==> config.mk <==
export PLATFORM = asap7
export DESIGN_NAME = cnt_mod_bcd
export DESIGN_NICKNAME = d
export VERILOG_FILES = /design/src/rtl/cnt_pkg.sv /design/src/rtl/bcd_digit_cell.sv /design/src/rtl/cnt_mod_bcd.sv
export SDC_FILE = /design/constraint.sdc
export NUM_CORES = 1
export LEC_CHECK = 0
export BUFFER_PORTS_ARGS = -buffer_cell BUFx2_ASAP7_75t_R
export CAP_MARGIN = 20
export CELL_PAD_IN_SITES_DETAIL_PLACEMENT = 1
export CELL_PAD_IN_SITES_GLOBAL_PLACEMENT = 2
export CORE_UTILIZATION = 29
export CORNER = BC
export CTS_CLUSTER_SIZE = 24
export DETAILED_ROUTE_END_ITERATION = 7
export GPL_ROUTABILITY_DRIVEN = 0
export GPL_TIMING_DRIVEN = 0
export PLACE_DENSITY = 0.78
export SYNTH_ARGS = -nofsm -noshare
export SYNTH_HDL_FRONTEND = slang
export SYNTH_SLANG_ARGS = --single-unit
==> constraint.sdc <==
# times in ps, capacitances in fF
create_clock -name clk -period 180 [get_ports clk]
set_input_delay 18 -clock clk [delete_from_list [all_inputs] [get_ports clk]]
set_output_delay 18 -clock clk [all_outputs]
set_load 2 [all_outputs]
==> src/rtl/cnt_pkg.sv <==
// Shared types and elaboration helpers for the BCD modulo counter.
package cnt_pkg;

    typedef logic [3:0] bcd_digit_t;

    localparam int unsigned MAX_DIGITS = 4;
    localparam int unsigned MIN_MODULO = 2;

    function automatic int unsigned pow10(input int unsigned n);
        int unsigned r;
        r = 1;
        for (int unsigned i = 0; i < n; i++) begin
            r = r * 10;
        end
        return r;
    endfunction

    // Packs the low n_digits decimal digits of value as BCD, digit 0 in bits [3:0].
    function automatic logic [4*MAX_DIGITS-1:0] int_to_bcd(input int unsigned value,
                                                           input int unsigned n_digits);
        logic [4*MAX_DIGITS-1:0] res;
        int unsigned             v;
        res = '0;
        v   = value;
        for (int unsigned d = 0; d < MAX_DIGITS; d++) begin
            if (d < n_digits) begin
                res[4*d +: 4] = 4'(v % 10);
                v             = v / 10;
            end
        end
        return res;
    endfunction

    function automatic bit modulo_legal(input int unsigned n_digits, input int unsigned modulo);
        return (n_digits >= 1) && (n_digits <= MAX_DIGITS) &&
               (modulo >= MIN_MODULO) && (modulo <= pow10(n_digits));
    endfunction

endpackage

==> src/rtl/bcd_digit_cell.sv <==
// One BCD digit of next-value logic with ripple carry (up) and borrow (down).
module bcd_digit_cell
    import cnt_pkg::*;
(
    input  bcd_digit_t digit_i,
    input  logic       up_i,
    input  logic       dn_i,
    output bcd_digit_t digit_o,
    output logic       cy_o,
    output logic       bw_o
);

    always_comb begin
        digit_o = digit_i;
        cy_o    = 1'b0;
        bw_o    = 1'b0;
        if (up_i) begin
            if (digit_i >= 4'd9) begin
                digit_o = 4'd0;
                cy_o    = 1'b1;
            end else begin
                digit_o = digit_i + 4'd1;
            end
        end else if (dn_i) begin
            if (digit_i == 4'd0) begin
                digit_o = 4'd9;
                bw_o    = 1'b1;
            end else begin
                digit_o = digit_i - 4'd1;
            end
        end
    end

endmodule

==> src/rtl/cnt_mod_bcd.sv <==
// N-digit BCD modulo counter with cascade up/down, manual adjust, clear and validated load.
module cnt_mod_bcd
    import cnt_pkg::*;
#(
    parameter int unsigned N_DIGITS = 2,
    parameter int unsigned MODULO   = 60
) (
    input  logic                  clk,
    input  logic                  rst,
    input  logic                  CEN,
    input  logic                  DN,
    input  logic                  CLR,
    input  logic                  INC,
    input  logic                  DEC,
    input  logic                  LD,
    input  logic [4*N_DIGITS-1:0] LD_VAL,
    output logic [4*N_DIGITS-1:0] bcd_out,
    output logic                  CA,
    output logic                  BO,
    output logic                  LD_ERR
);

    localparam int unsigned W       = 4 * N_DIGITS;
    localparam bit          MOD_OK  = modulo_legal(N_DIGITS, MODULO);
    localparam logic [W-1:0] MAX_BCD = W'(int_to_bcd(MODULO - 1, N_DIGITS));

    if (!MOD_OK) begin : g_bad_modulo
        $error("cnt_mod_bcd: MODULO must lie in 2..10**N_DIGITS with N_DIGITS in 1..4");
    end

    bcd_digit_t   digit_q    [N_DIGITS];
    bcd_digit_t   step_digit [N_DIGITS];
    logic [W-1:0] cur_bcd;
    logic [W-1:0] step_bcd;
    logic [W-1:0] bcd_d;
    logic         ld_err_q;
    logic         ld_err_d;
    logic         do_up;
    logic         do_dn;
    logic         at_max;
    logic         at_zero;
    logic         ld_digits_ok;
    logic         ld_ok;
    logic         top_cy;
    logic         top_bw;

    always_comb begin
        cur_bcd  = '0;
        step_bcd = '0;
        for (int d = 0; d < N_DIGITS; d++) begin
            cur_bcd[4*d +: 4]  = digit_q[d];
            step_bcd[4*d +: 4] = step_digit[d];
        end
    end

    assign at_max  = (cur_bcd == MAX_BCD);
    assign at_zero = (cur_bcd == '0);

    // Digits are individually checked, so a plain BCD compare orders values correctly.
    always_comb begin
        ld_digits_ok = 1'b1;
        for (int d = 0; d < N_DIGITS; d++) begin
            if (LD_VAL[4*d +: 4] > 4'd9) begin
                ld_digits_ok = 1'b0;
            end
        end
    end

    assign ld_ok = ld_digits_ok && (LD_VAL <= MAX_BCD);

    // Per-digit ripple chain; each stage is its own variable so the chain is not a comb loop.
    for (genvar d = 0; d < N_DIGITS; d++) begin : g_dig
        logic up_l;
        logic dn_l;
        logic cy_l;
        logic bw_l;
        if (d == 0) begin : g_lsd
            assign up_l = do_up;
            assign dn_l = do_dn;
        end else begin : g_chain
            assign up_l = g_dig[d-1].cy_l;
            assign dn_l = g_dig[d-1].bw_l;
        end
        bcd_digit_cell u_cell (
            .digit_i (digit_q[d]),
            .up_i    (up_l),
            .dn_i    (dn_l),
            .digit_o (step_digit[d]),
            .cy_o    (cy_l),
            .bw_o    (bw_l)
        );
    end

    assign top_cy = g_dig[N_DIGITS-1].cy_l;
    assign top_bw = g_dig[N_DIGITS-1].bw_l;

    // Action decode: only CEN steps may raise carry/borrow to the next stage.
    always_comb begin
        do_up = 1'b0;
        do_dn = 1'b0;
        CA    = 1'b0;
        BO    = 1'b0;
        if (!(rst || CLR || LD)) begin
            if (INC && !DEC) begin
                do_up = 1'b1;
            end else if (DEC && !INC) begin
                do_dn = 1'b1;
            end else if (!INC && !DEC && CEN) begin
                do_up = ~DN;
                do_dn = DN;
                CA    = ~DN & at_max;
                BO    = DN & at_zero;
            end
        end
    end

    always_comb begin
        bcd_d    = cur_bcd;
        ld_err_d = 1'b0;
        if (CLR) begin
            bcd_d = '0;
        end else if (LD) begin
            if (ld_ok) begin
                bcd_d = LD_VAL;
            end else begin
                ld_err_d = 1'b1;
            end
        end else if (do_up) begin
            bcd_d = (at_max || top_cy) ? '0 : step_bcd;
        end else if (do_dn) begin
            // Borrow out of the top digit happens exactly when decrementing from zero.
            bcd_d = top_bw ? MAX_BCD : step_bcd;
        end
    end

    always_ff @(posedge clk) begin
        if (rst) begin
            for (int d = 0; d < N_DIGITS; d++) begin
                digit_q[d] <= 4'd0;
            end
            ld_err_q <= 1'b0;
        end else begin
            for (int d = 0; d < N_DIGITS; d++) begin
                digit_q[d] <= bcd_d[4*d +: 4];
            end
            ld_err_q <= ld_err_d;
        end
    end

    assign bcd_out = cur_bcd;
    assign LD_ERR  = ld_err_q;

endmodule

==> impl_metrics.csv, run 1 <==
group,metric,value,unit
sta,fin_skew,1.78,ps
die,io_pins,27,
die,die_area,84.7,sq um
clock_network,clock_sinks,9,
final_layout,nets,200,
final_layout,area_growth_syn_to_layout,34.8,%
setup_path,cp_cell_sequence,"INVx3 > OR4x1 > OR4x1 > OR5x1 > NOR2x1 > BUFx3",
route,first_pass_iters,3,
setup_path,cp-end-kind,"output pin",
die,die_y,9.20,um
route,drc,0,
route,drt_iter0_drc,63,
clock_network,path_clk_slew,13,ps
sta,whs,19.0,ps
yosys,async_flop_share,0,%
global_route,grt_max_degree,11,
yosys,syn_nets,158,
global_route,grt_pass1_vias,1479,
sta,tns,-143,ps
setup_path,crit_type,"reg -> out",
setup_path,cpMaxStageDelayCell,"DFFHQNx2",
yosys,synth_compound_area_share,28.2,%
die,die_w,9.20,um
clock_network,max-clock-path-buffers,2,
yosys,synth_cells,142,
placement,dp.cells,218,
die,core-area,50.0,sq um
setup_path,critical_path_required,162,ps
yosys,synth_ff_type,"DFFHQNx1",
hold_path,min_to,"digit_q[0][4]$_SDFFE_PP0P_",
setup_path,worst-r2r-setup-slack,-27,ps
sta,finalHoldViolCount,0,
pwr,p_per_area,10900,nW/um^2
global_route,grt_usage,6.32,%
final_layout,post_layout_nonfiller_instances,235,
clock_network,cts_root_buf,"BUFx2",
sta,max_clock_freq,4820,MHz
clock_network,clk_latency,29,ps
die,initial_core_util,30.1,%
pwr,cellLeakagePower,14.6,nW
yosys,syn_area,15.0,sq um
setup_path,rr_endpoint,"digit_q[0][7]$_SDFFE_PP0P_",
setup_path,critPathMaxStageDelay,46,ps
yosys,synthAdderAreaFrac,0,%
final_layout,layout-drive-gt1-share,45.9,%
yosys,synth_warnings,1,
setup_path,timing.critical_path.mode_cell,"OR4x1",
yosys,synth_xor_xnor_area_share,2.13,%
run_status,status,"complete, but fails checks",
route,vias,1475,
yosys,seq_area_frac_synth,17.4,%
global_route,overflow,0,
sta,max-slew-margin-rel,86.1,%
sta,timing_max_transition_violations_final,0,
route,ant_nets,0,
yosys,synthDistinctLibCells,31,
clock_network,cts_buffers,3,
setup_path,worst-path-buf-inv,2,
yosys,yosys_register_bits,9,
sta,period_needed,208,ps
pwr,peakVddDrop,1.31,mV
route,avgViaCountPerCell,6.28,
sta,setup_ws,-27.5,ps
flow_run,drv_cap,0,
run_status,violations,"negative setup slack",
hold_path,hold_depth,3,
global_route,grt_pass1_wl,698,um
hold_path,min-delay-start,"LD_VAL[4]",
setup_path,critical_path.top_delay_family,"simple AND/OR/NAND/NOR gates",
sta,setup_viol,7,
yosys,synth_comb_area_leader,"simple AND/OR/NAND/NOR gates",
route,wire_per_inst,1.84,um
route,wl,433,um
setup_path,r2r-start,"digit_q[0][0]$_SDFFE_PP0P_",
setup_path,crit_fanout,2,
clock_network,tritoncts,"built",
yosys,syn_avg_cell_area,0.106,sq um
placement,dp_hpwl,325,um
pwr,p_total,0.220,mW
yosys,synthSimpleGateAreaFrac,41.5,%
sta,tightestPinTransition,44.4,ps
final_layout,diodes,0,
sta,rsz0062_at_grt,"yes",
clock_network,htree_levels,1,
setup_path,cp-start-kind,"flop",
setup_path,worstRegToRegCells,7,
setup_path,worst_ep_arrival_time,190,ps
die,rows,26,
final_layout,layout_commonest_cell,"BUFx2",
final_layout,layout_common_cells,"BUFx2 (30), BUFx3 (16), INVx1 (15), OR3x1 (11), AND3x1 (10)",
sta,fin_crit_sh,115,%
placement,port-buffer-count,24,
hold_path,min_path_type,"in -> reg",
-- flip-flops by register name, summed over array words and instances (netlist names) --
name	count
digit_q	8
LD_ERR	1
-- worst max path at each step --
stage                          startpoint                    endpoint  cells past startpoint
4_1_cts        digit_q[0][5]$_SDFFE_PP0P_                          CA                      7
3_3_place_gp   digit_q[0][7]$_SDFFE_PP0P_                          CA                      6
6_report       digit_q[0][7]$_SDFFE_PP0P_                          CA                      6
3_5_place_dp   digit_q[0][7]$_SDFFE_PP0P_                          CA                      6
5_1_grt        digit_q[0][7]$_SDFFE_PP0P_                          CA                      6
2_1_floorplan  digit_q[0][2]$_SDFFE_PP0P_  digit_q[0][7]$_SDFFE_PP0P_                      6
-- Yosys cell counts, drive strengths merged, types with 4 or more instances --
cell type	instances	area [sq um]
OA21	9	0.919
DFFHQN	9	2.62
OR3	12	1.06
AND4	8	0.816
BUF	10	0.831
INV	18	0.787
OR2	4	0.350
AND3	11	0.977
NOR2	6	0.525
AO32	5	0.583
AND2	5	0.437
NAND2	9	0.787
AO21	9	0.787
OR4	6	0.612
-- layout make-up --
type | instances | area, sq um
multi-input combinational | 105 | 11.0
buffer | 7 | 0.554
sequential | 9 | 2.65
tap | 52 | 1.52
timing repair buffer | 40 | 3.44
fill | 349 | 29.8
clock buffer | 4 | 0.292
inverter | 18 | 0.860
-- report_power, final --
group	switching, mW	internal [mW]	leakage (nW)	total, mW
sequential	0.00193	0.0782	1.57	0.0802
combinational	0.0420	0.0411	12.8	0.0831
clock	0.0274	0.0294	0.174	0.0568
total	0.0713	0.149	14.6	0.220
-- metrics by stage --
step / area (sq um) / util (%) / setup slack, ps
3_5_place_dp: 18.4 / 36.7 / -27.8
4_1_cts: 20.2 / 40.4 / -27.5
3_3_place_gp: 18.4 / 36.7 / -28.3
5_1_grt: 20.3 / 40.5 / -33.5
2_1_floorplan: 15.1 / - / -12.3
6_report: 20.3 / 40.5 / -27.5
-- kinds of logic after synthesis --
family | after synthesis
AND/OR/NAND/NOR | 66
AO/OA/AOI/OAI | 37
buffers and inverters | 28
flip-flops | 9
XOR/XNOR | 2
-- tightest hold or removal path, stage by stage --
cell and delay, ps:
BUFx2 11, AO221x1 18, AND3x1 11
-- routing by layer --
layer | vias to the layer above | GRT usage [%] | part of all wire [%] | wire length, um
M1 | 601 | - | - | -
M2 | 777 | 14.2 | 39 | 170
M3 | 84 | 13.0 | 49 | 212
M4 | 13 | 1.47 | 9.0 | 39
M5 | 0 | 1.79 | 2.3 | 10
M6 | 0 | 0 | 0 | 0
M7 | - | 0 | 0 | 0
-- timing repair --
item / in CTS / in global routing
hold buffers: 0 / 0
pin swaps: 16 / 9
setup buffers: 13 / 3
setup endpoints to repair: 7 / 9
gates cloned: 0 / 0
resized for setup: 14 / 5
(Power assumes the default switching activity.)
==> run 2: changes to the inputs <==
- TNS_END_PERCENT: default -> 5
==> run 2 against run 1 <==
The flow still finishes with violations (negative setup slack). Die area unchanged. Utilization down 1.0 points. Total power down 2.5%. Count of clock-buffer cells in the layout unchanged. First-iteration DRC count shrank 38%. Final cell count down 1.7%. Critical path depth did not move. Via count rose by 1.9%. Final area down 2.6%.
==> impl_metrics.csv, run 2 (synthesis gave the netlist of run 1 again) <==
group,metric,value,unit
flow_run,drv_cap,0,
setup_path,critical_path.top_delay_family,"simple AND/OR/NAND/NOR gates",
setup_path,cp-end-kind,"output pin",
global_route,overflow,0,
pwr,switching_share,32.6,%
pwr,switchingPower,0.0700,mW
sta,finalHoldViolCount,0,
pwr,comb_power_share,36.4,%
setup_path,crit_start,"digit_q[0][3]$_SDFFE_PP0P_",
route,avgViaCountPerCell,6.51,
die,core-area,50.0,sq um
setup_path,worst_ep_arrival_time,192,ps
global_route,grt_max_degree,11,
sta,max-slew-margin-rel,85.8,%
sta,max_clock_freq,4770,MHz
final_layout,top_register,"digit_q",
clock_network,max-clock-path-buffers,2,
clock_network,clock_sinks,9,
pwr,clockPowerShare,26.5,%
sta,rsz0062_at_grt,"yes",
die,io_pins,27,
final_layout,layout_common_cells,"BUFx2 (31), INVx1 (16), BUFx3 (13), OR3x1 (11), AND3x1 (10)",
setup_path,timing.critical_path.mode_cell,"OR4x1",
die,initial_core_util,30.1,%
setup_path,critical_path_required,162,ps
sta,period_needed,210,ps
die,die_y,9.20,um
sta,whs,17.7,ps
die,rows,26,
route,wl,434,um
clock_network,tritoncts,"built",
global_route,busiest_layer,"M2",
placement,port-buffer-count,24,
setup_path,cpMaxStageDelayCell,"DFFHQNx1",
run_status,violations,"negative setup slack",
sta,setup_ws,-29.6,ps
route,vias,1503,
run_status,status,"complete, but fails checks",
pwr,p_per_area,10900,nW/um^2
placement,dp_hpwl,337,um
placement,place_area,18.4,sq um
setup_path,cp_cell_sequence,"BUFx6f > OR4x1 > OR4x1 > OR5x1 > NOR2x1 > BUFx3",
pwr,seq_power_share,37.2,%
final_layout,largest_reg_flops,8,
sta,timing_max_transition_violations_final,0,
final_layout,utilization,39.5,%
clock_network,cts_buffers,3,
sta,fin_skew,1.43,ps
route,drt_iter0_drc,39,
clock_network,path_clk_slew,14,ps
die,die_w,9.20,um
global_route,grt_usage,6.41,%
route,first_pass_iters,2,
clock_network,cts_root_buf,"BUFx2",
setup_path,cp-start-kind,"flop",
final_layout,layout-drive-gt1-share,43.0,%
hold_path,min-delay-start,"LD_VAL[2]",
clock_network,htree_levels,1,
global_route,grt.m4_usage,1.05,%
route,drc,0,
sta,setup_viol,8,
setup_path,r2r-start,"digit_q[0][0]$_SDFFE_PP0P_",
sta,tightestPinTransition,45.3,ps
setup_path,critPathMaxStageDelay,38,ps
global_route,grtUsagem3,12.8,%
route,wire_per_inst,1.88,um
route,ant_nets,0,
hold_path,min_path_type,"in -> reg",
setup_path,crit_type,"reg -> out",
global_route,grt_pass1_vias,1468,
setup_path,worst-path-buf-inv,2,
clock_network,hold_buffers,0,
pwr,cellLeakagePower,14.0,nW
final_layout,diodes,0,
pwr,p_int,0.144,mW
setup_path,worst-r2r-setup-slack,-26,ps
global_route,grt.m2_usage,15.1,%
final_layout,area_growth_syn_to_layout,31.3,%
final_layout,nets,196,
pwr,peakVddDrop,1.41,mV
final_layout,fin_area,19.8,sq um
setup_path,crit_fanout,2,
sta,fin_crit_sh,116,%
final_layout,layout_commonest_cell,"BUFx2",
clock_network,clk_latency,28,ps
global_route,grt_pass1_wl,703,um
die,die_area,84.7,sq um
==> run 2: path summary, 6_finish.rpt <==
check,to,cells past startpoint
worst max-delay path,CA,6
worst min-delay path,digit_q[0][2]$_SDFFE_PP0P_,3
worst max register to register,digit_q[0][7]$_SDFFE_PP0P_,8
worst min register to register,digit_q[0][4]$_SDFFE_PP0P_,3
==> run 2: worst reg2reg max path, stage delays in order, from the launching register on <==
cell and delay [ps]:
DFFHQNx1 38, BUFx6f 15, BUFx3 14, AND3x2 16, OR2x2 21, OR3x2 30
OR3x1 22, OA211x2 25, AO32x1 21
==> run 2: cell type report <==
type | count | area (sq um)
Buffer | 9 | 0.831
Clock buffer | 4 | 0.292
Fill cell | 361 | 30.3
Inverter | 18 | 0.846
Multi-Input combinational cell | 105 | 10.8
Sequential cell | 9 | 2.64
Tap cell | 52 | 1.52
Timing Repair Buffer | 34 | 2.83
==> run 2: power groups by stage <==
stage	combinational, mW	sequential, mW	clock [mW]
2_1_floorplan	0.0559	0.0817	0
3_3_place_gp	0.0734	0.0818	0
3_5_place_dp	0.0743	0.0818	0
4_1_cts	0.0784	0.0795	0.0576
5_1_grt	0.0812	0.0797	0.0601
6_report	0.0780	0.0797	0.0568
==> run 2: timing repair <==
item	in CTS	in global routing
resized for setup	10	0
pin swaps	6	4
cloned	0	0
hold endpoints to repair	0	0
setup buffers	7	3
setup endpoints to repair	7	8
==> run 2: metrics by stage <==
stage | power [mW] | instances | setup WS (ps) | setup TNS, ps
finish | 0.214 | 231 | -29.6 | -165
global route | 0.221 | 231 | -36.1 | -206
CTS | 0.215 | 229 | -32.3 | -154
detailed placement | 0.156 | 218 | -29.0 | -110
global placement | 0.155 | 218 | -28.5 | -104
floorplan | 0.138 | 142 | -12.3 | -38.5
==> run 2: metal layers <==
metal  vias to the layer above  routed length [um]  part of all wire [%]
M3                          87                 206                    47
M5                           0                   9                   2.1
M7                           -                   0                     0
M1                         593                   -                     -
M6                           0                   0                     0
M2                         813                 180                    41
M4                          10                  38                   8.8
==> run 3: changes to the inputs <==
- MAX_ROUTING_LAYER: default -> M5
- PLACE_DENSITY: 0.78 -> default
- PLACE_DENSITY_LB_ADDON: default -> 0.1
==> run 3 against run 2 <==
Non-clock buffer count decreased by 1. The flow still finishes with violations (negative setup slack). Global-route usage rose by 2.2 points. Worst setup slack got worse by 1.1 ps. Final area decreased by 0.66%. Maximum frequency fell by 0.52%. Die area stayed put. Largest power group unchanged. Clock power rose by 3.7%. Combinational power up 0.5%. Largest cell class unchanged. Count of clock-buffer cells in the layout unchanged. Final cell count fell by 0.43%. Wire length up 1.6%. Hold slack worse by 0.75 ps.
==> impl_metrics.csv, run 3 (synthesis gave the netlist of run 1 again) <==
group,metric,value,unit
clock_network,clk_latency,29,ps
final_layout,post_layout_nonfiller_instances,230,
route,wl,441,um
global_route,grt_pass1_wl,710,um
die,rows,26,
pwr,p_int,0.145,mW
route,wire_per_inst,1.92,um
setup_path,critical_path_required,162,ps
sta,fin_crit_sh,117,%
final_layout,top_register,"digit_q",
setup_path,crit_fanout,3,
die,die_area,84.7,sq um
sta,rsz0062_at_grt,"yes",
pwr,cellLeakagePower,13.7,nW
clock_network,hold_buffers,0,
sta,fin_skew,1.51,ps
pwr,seq_power_share,36.6,%
final_layout,nets,195,
sta,finalHoldViolCount,0,
die,die_y,9.20,um
flow_run,drv_cap,0,
placement,dp_hpwl,347,um
clock_network,htree_levels,1,
run_status,violations,"negative setup slack",
global_route,overflow,0,
clock_network,clock_sinks,9,
pwr,p_per_area,11000,nW/um^2
pwr,clockPowerShare,27.2,%
global_route,grt_max_degree,11,
sta,tightestPinTransition,45.2,ps
placement,dp.cells,218,
pwr,peakVddDrop,2.10,mV
setup_path,crit_type,"reg -> out",
route,first_pass_iters,2,
setup_path,cp-start-kind,"flop",
route,m4_length,21,um
clock_network,cts_root_buf,"BUFx2",
route,ant_nets,0,
global_route,grt_pass1_vias,1470,
placement,port-buffer-count,24,
die,initial_core_util,30.1,%
route,wl_m2,181,um
clock_network,path_clk_slew,14,ps
sta,timing_max_transition_violations_final,0,
setup_path,worst_ep_arrival_time,193,ps
sta,setup_ws,-30.7,ps
final_layout,layout-drive-gt1-share,43.3,%
pwr,comb_power_share,36.2,%
run_status,status,"complete, but fails checks",
route,drc,0,
clock_network,tritoncts,"built",
setup_path,cp-end-kind,"output pin",
final_layout,diodes,0,
sta,max-slew-margin-rel,85.9,%
die,die_w,9.20,um
die,core-area,50.0,sq um
sta,period_needed,211,ps
hold_path,min_path_type,"in -> reg",
clock_network,max-clock-path-buffers,2,
pwr,switching_share,33.2,%
final_layout,layout_commonest_cell,"BUFx2",
clock_network,cts_buffers,3,
pwr,switchingPower,0.0720,mW
sta,max_clock_freq,4750,MHz
sta,setup_viol,7,
global_route,grt_usage,8.57,%
die,io_pins,27,
final_layout,layout_common_cells,"BUFx2 (31), INVx1 (16), BUFx3 (11), OR3x1 (11), AND3x1 (10)",
route,drt_iter0_drc,22,
final_layout,largest_reg_flops,8,
route,wl_m3,225,um
route,avgViaCountPerCell,6.39,
final_layout,utilization,39.2,%
route,vias,1470,
final_layout,area_growth_syn_to_layout,30.4,%
-- run 3: cell types whose count changed in the layout (fill, tap and decap cells not counted), sizes merged --
cell / delta
BUF: -1
-- run 3: worst max-delay path, stage by stage, from the launching register on --
cell	delay, ps
DFFHQNx1	39
BUFx6f	16
OR4x1	25
OR4x1	30
OR5x1	30
NOR2x1	8
BUFx3	14
-- run 3: path summary, 6_finish.rpt --
| check | slack [ps] | start | to | depth (start not counted) |
|---|---|---|---|---|
| setup / recovery | -31 | digit_q[0][0]$_SDFFE_PP0P_ | CA | 6 |
| hold / removal | 17 | LD_VAL[2] | digit_q[0][2]$_SDFFE_PP0P_ | 3 |
| setup reg to reg | -30 | digit_q[0][0]$_SDFFE_PP0P_ | digit_q[0][7]$_SDFFE_PP0P_ | 8 |
| hold reg to reg | 66 | digit_q[0][4]$_SDFFE_PP0P_ | digit_q[0][4]$_SDFFE_PP0P_ | 3 |
-- run 3: final cells by class --
type / instances / area (sq um)
Inverter: 18 / 0.846
Buffer: 10 / 0.919
Multi-Input combinational cell: 105 / 10.8
Fill cell: 351 / 30.4
Clock buffer: 4 / 0.292
Sequential cell: 9 / 2.64
Tap cell: 52 / 1.52
Timing Repair Buffer: 32 / 2.60
-- run 3: repair_timing --
item / in CTS / in global routing
setup buffers: 8 / 0
gates resized for setup: 8 / 4
setup endpoints to repair: 7 / 7
pin swaps: 3 / 1
-- run 3: metrics by stage --
step	setup TNS (ps)	worst slack (ps)	hold slack [ps]	total power, mW	cell area (sq um)
floorplan	-38.5	-12.3	35.4	0.138	15.1
global placement	-108	-28.4	49.4	0.156	18.4
detailed placement	-112	-28.6	49.5	0.157	18.4
CTS	-190	-32.7	16.4	0.218	19.5
global route	-209	-36.8	16.1	0.225	19.6
finish	-176	-30.7	16.9	0.217	19.6
-- run 3: layer usage --
layer	track usage, %	part of all wire (%)	up-vias
M1	-	-	591
M2	14.6	41	792
M3	13.9	51	67
M4	1.71	4.8	20
M5	1.49	3.2	0
M6	-	0	0
M7	-	0	-
-- run 3: power groups by stage --
stage                     logic [mW]  registers, mW  clock network (mW)
after floorplan               0.0559         0.0817                   0
after global placement        0.0746         0.0818                   0
after detailed placement      0.0748         0.0818                   0
after CTS                     0.0778         0.0793              0.0609
after global routing          0.0820         0.0794              0.0637
final                         0.0784         0.0794              0.0589
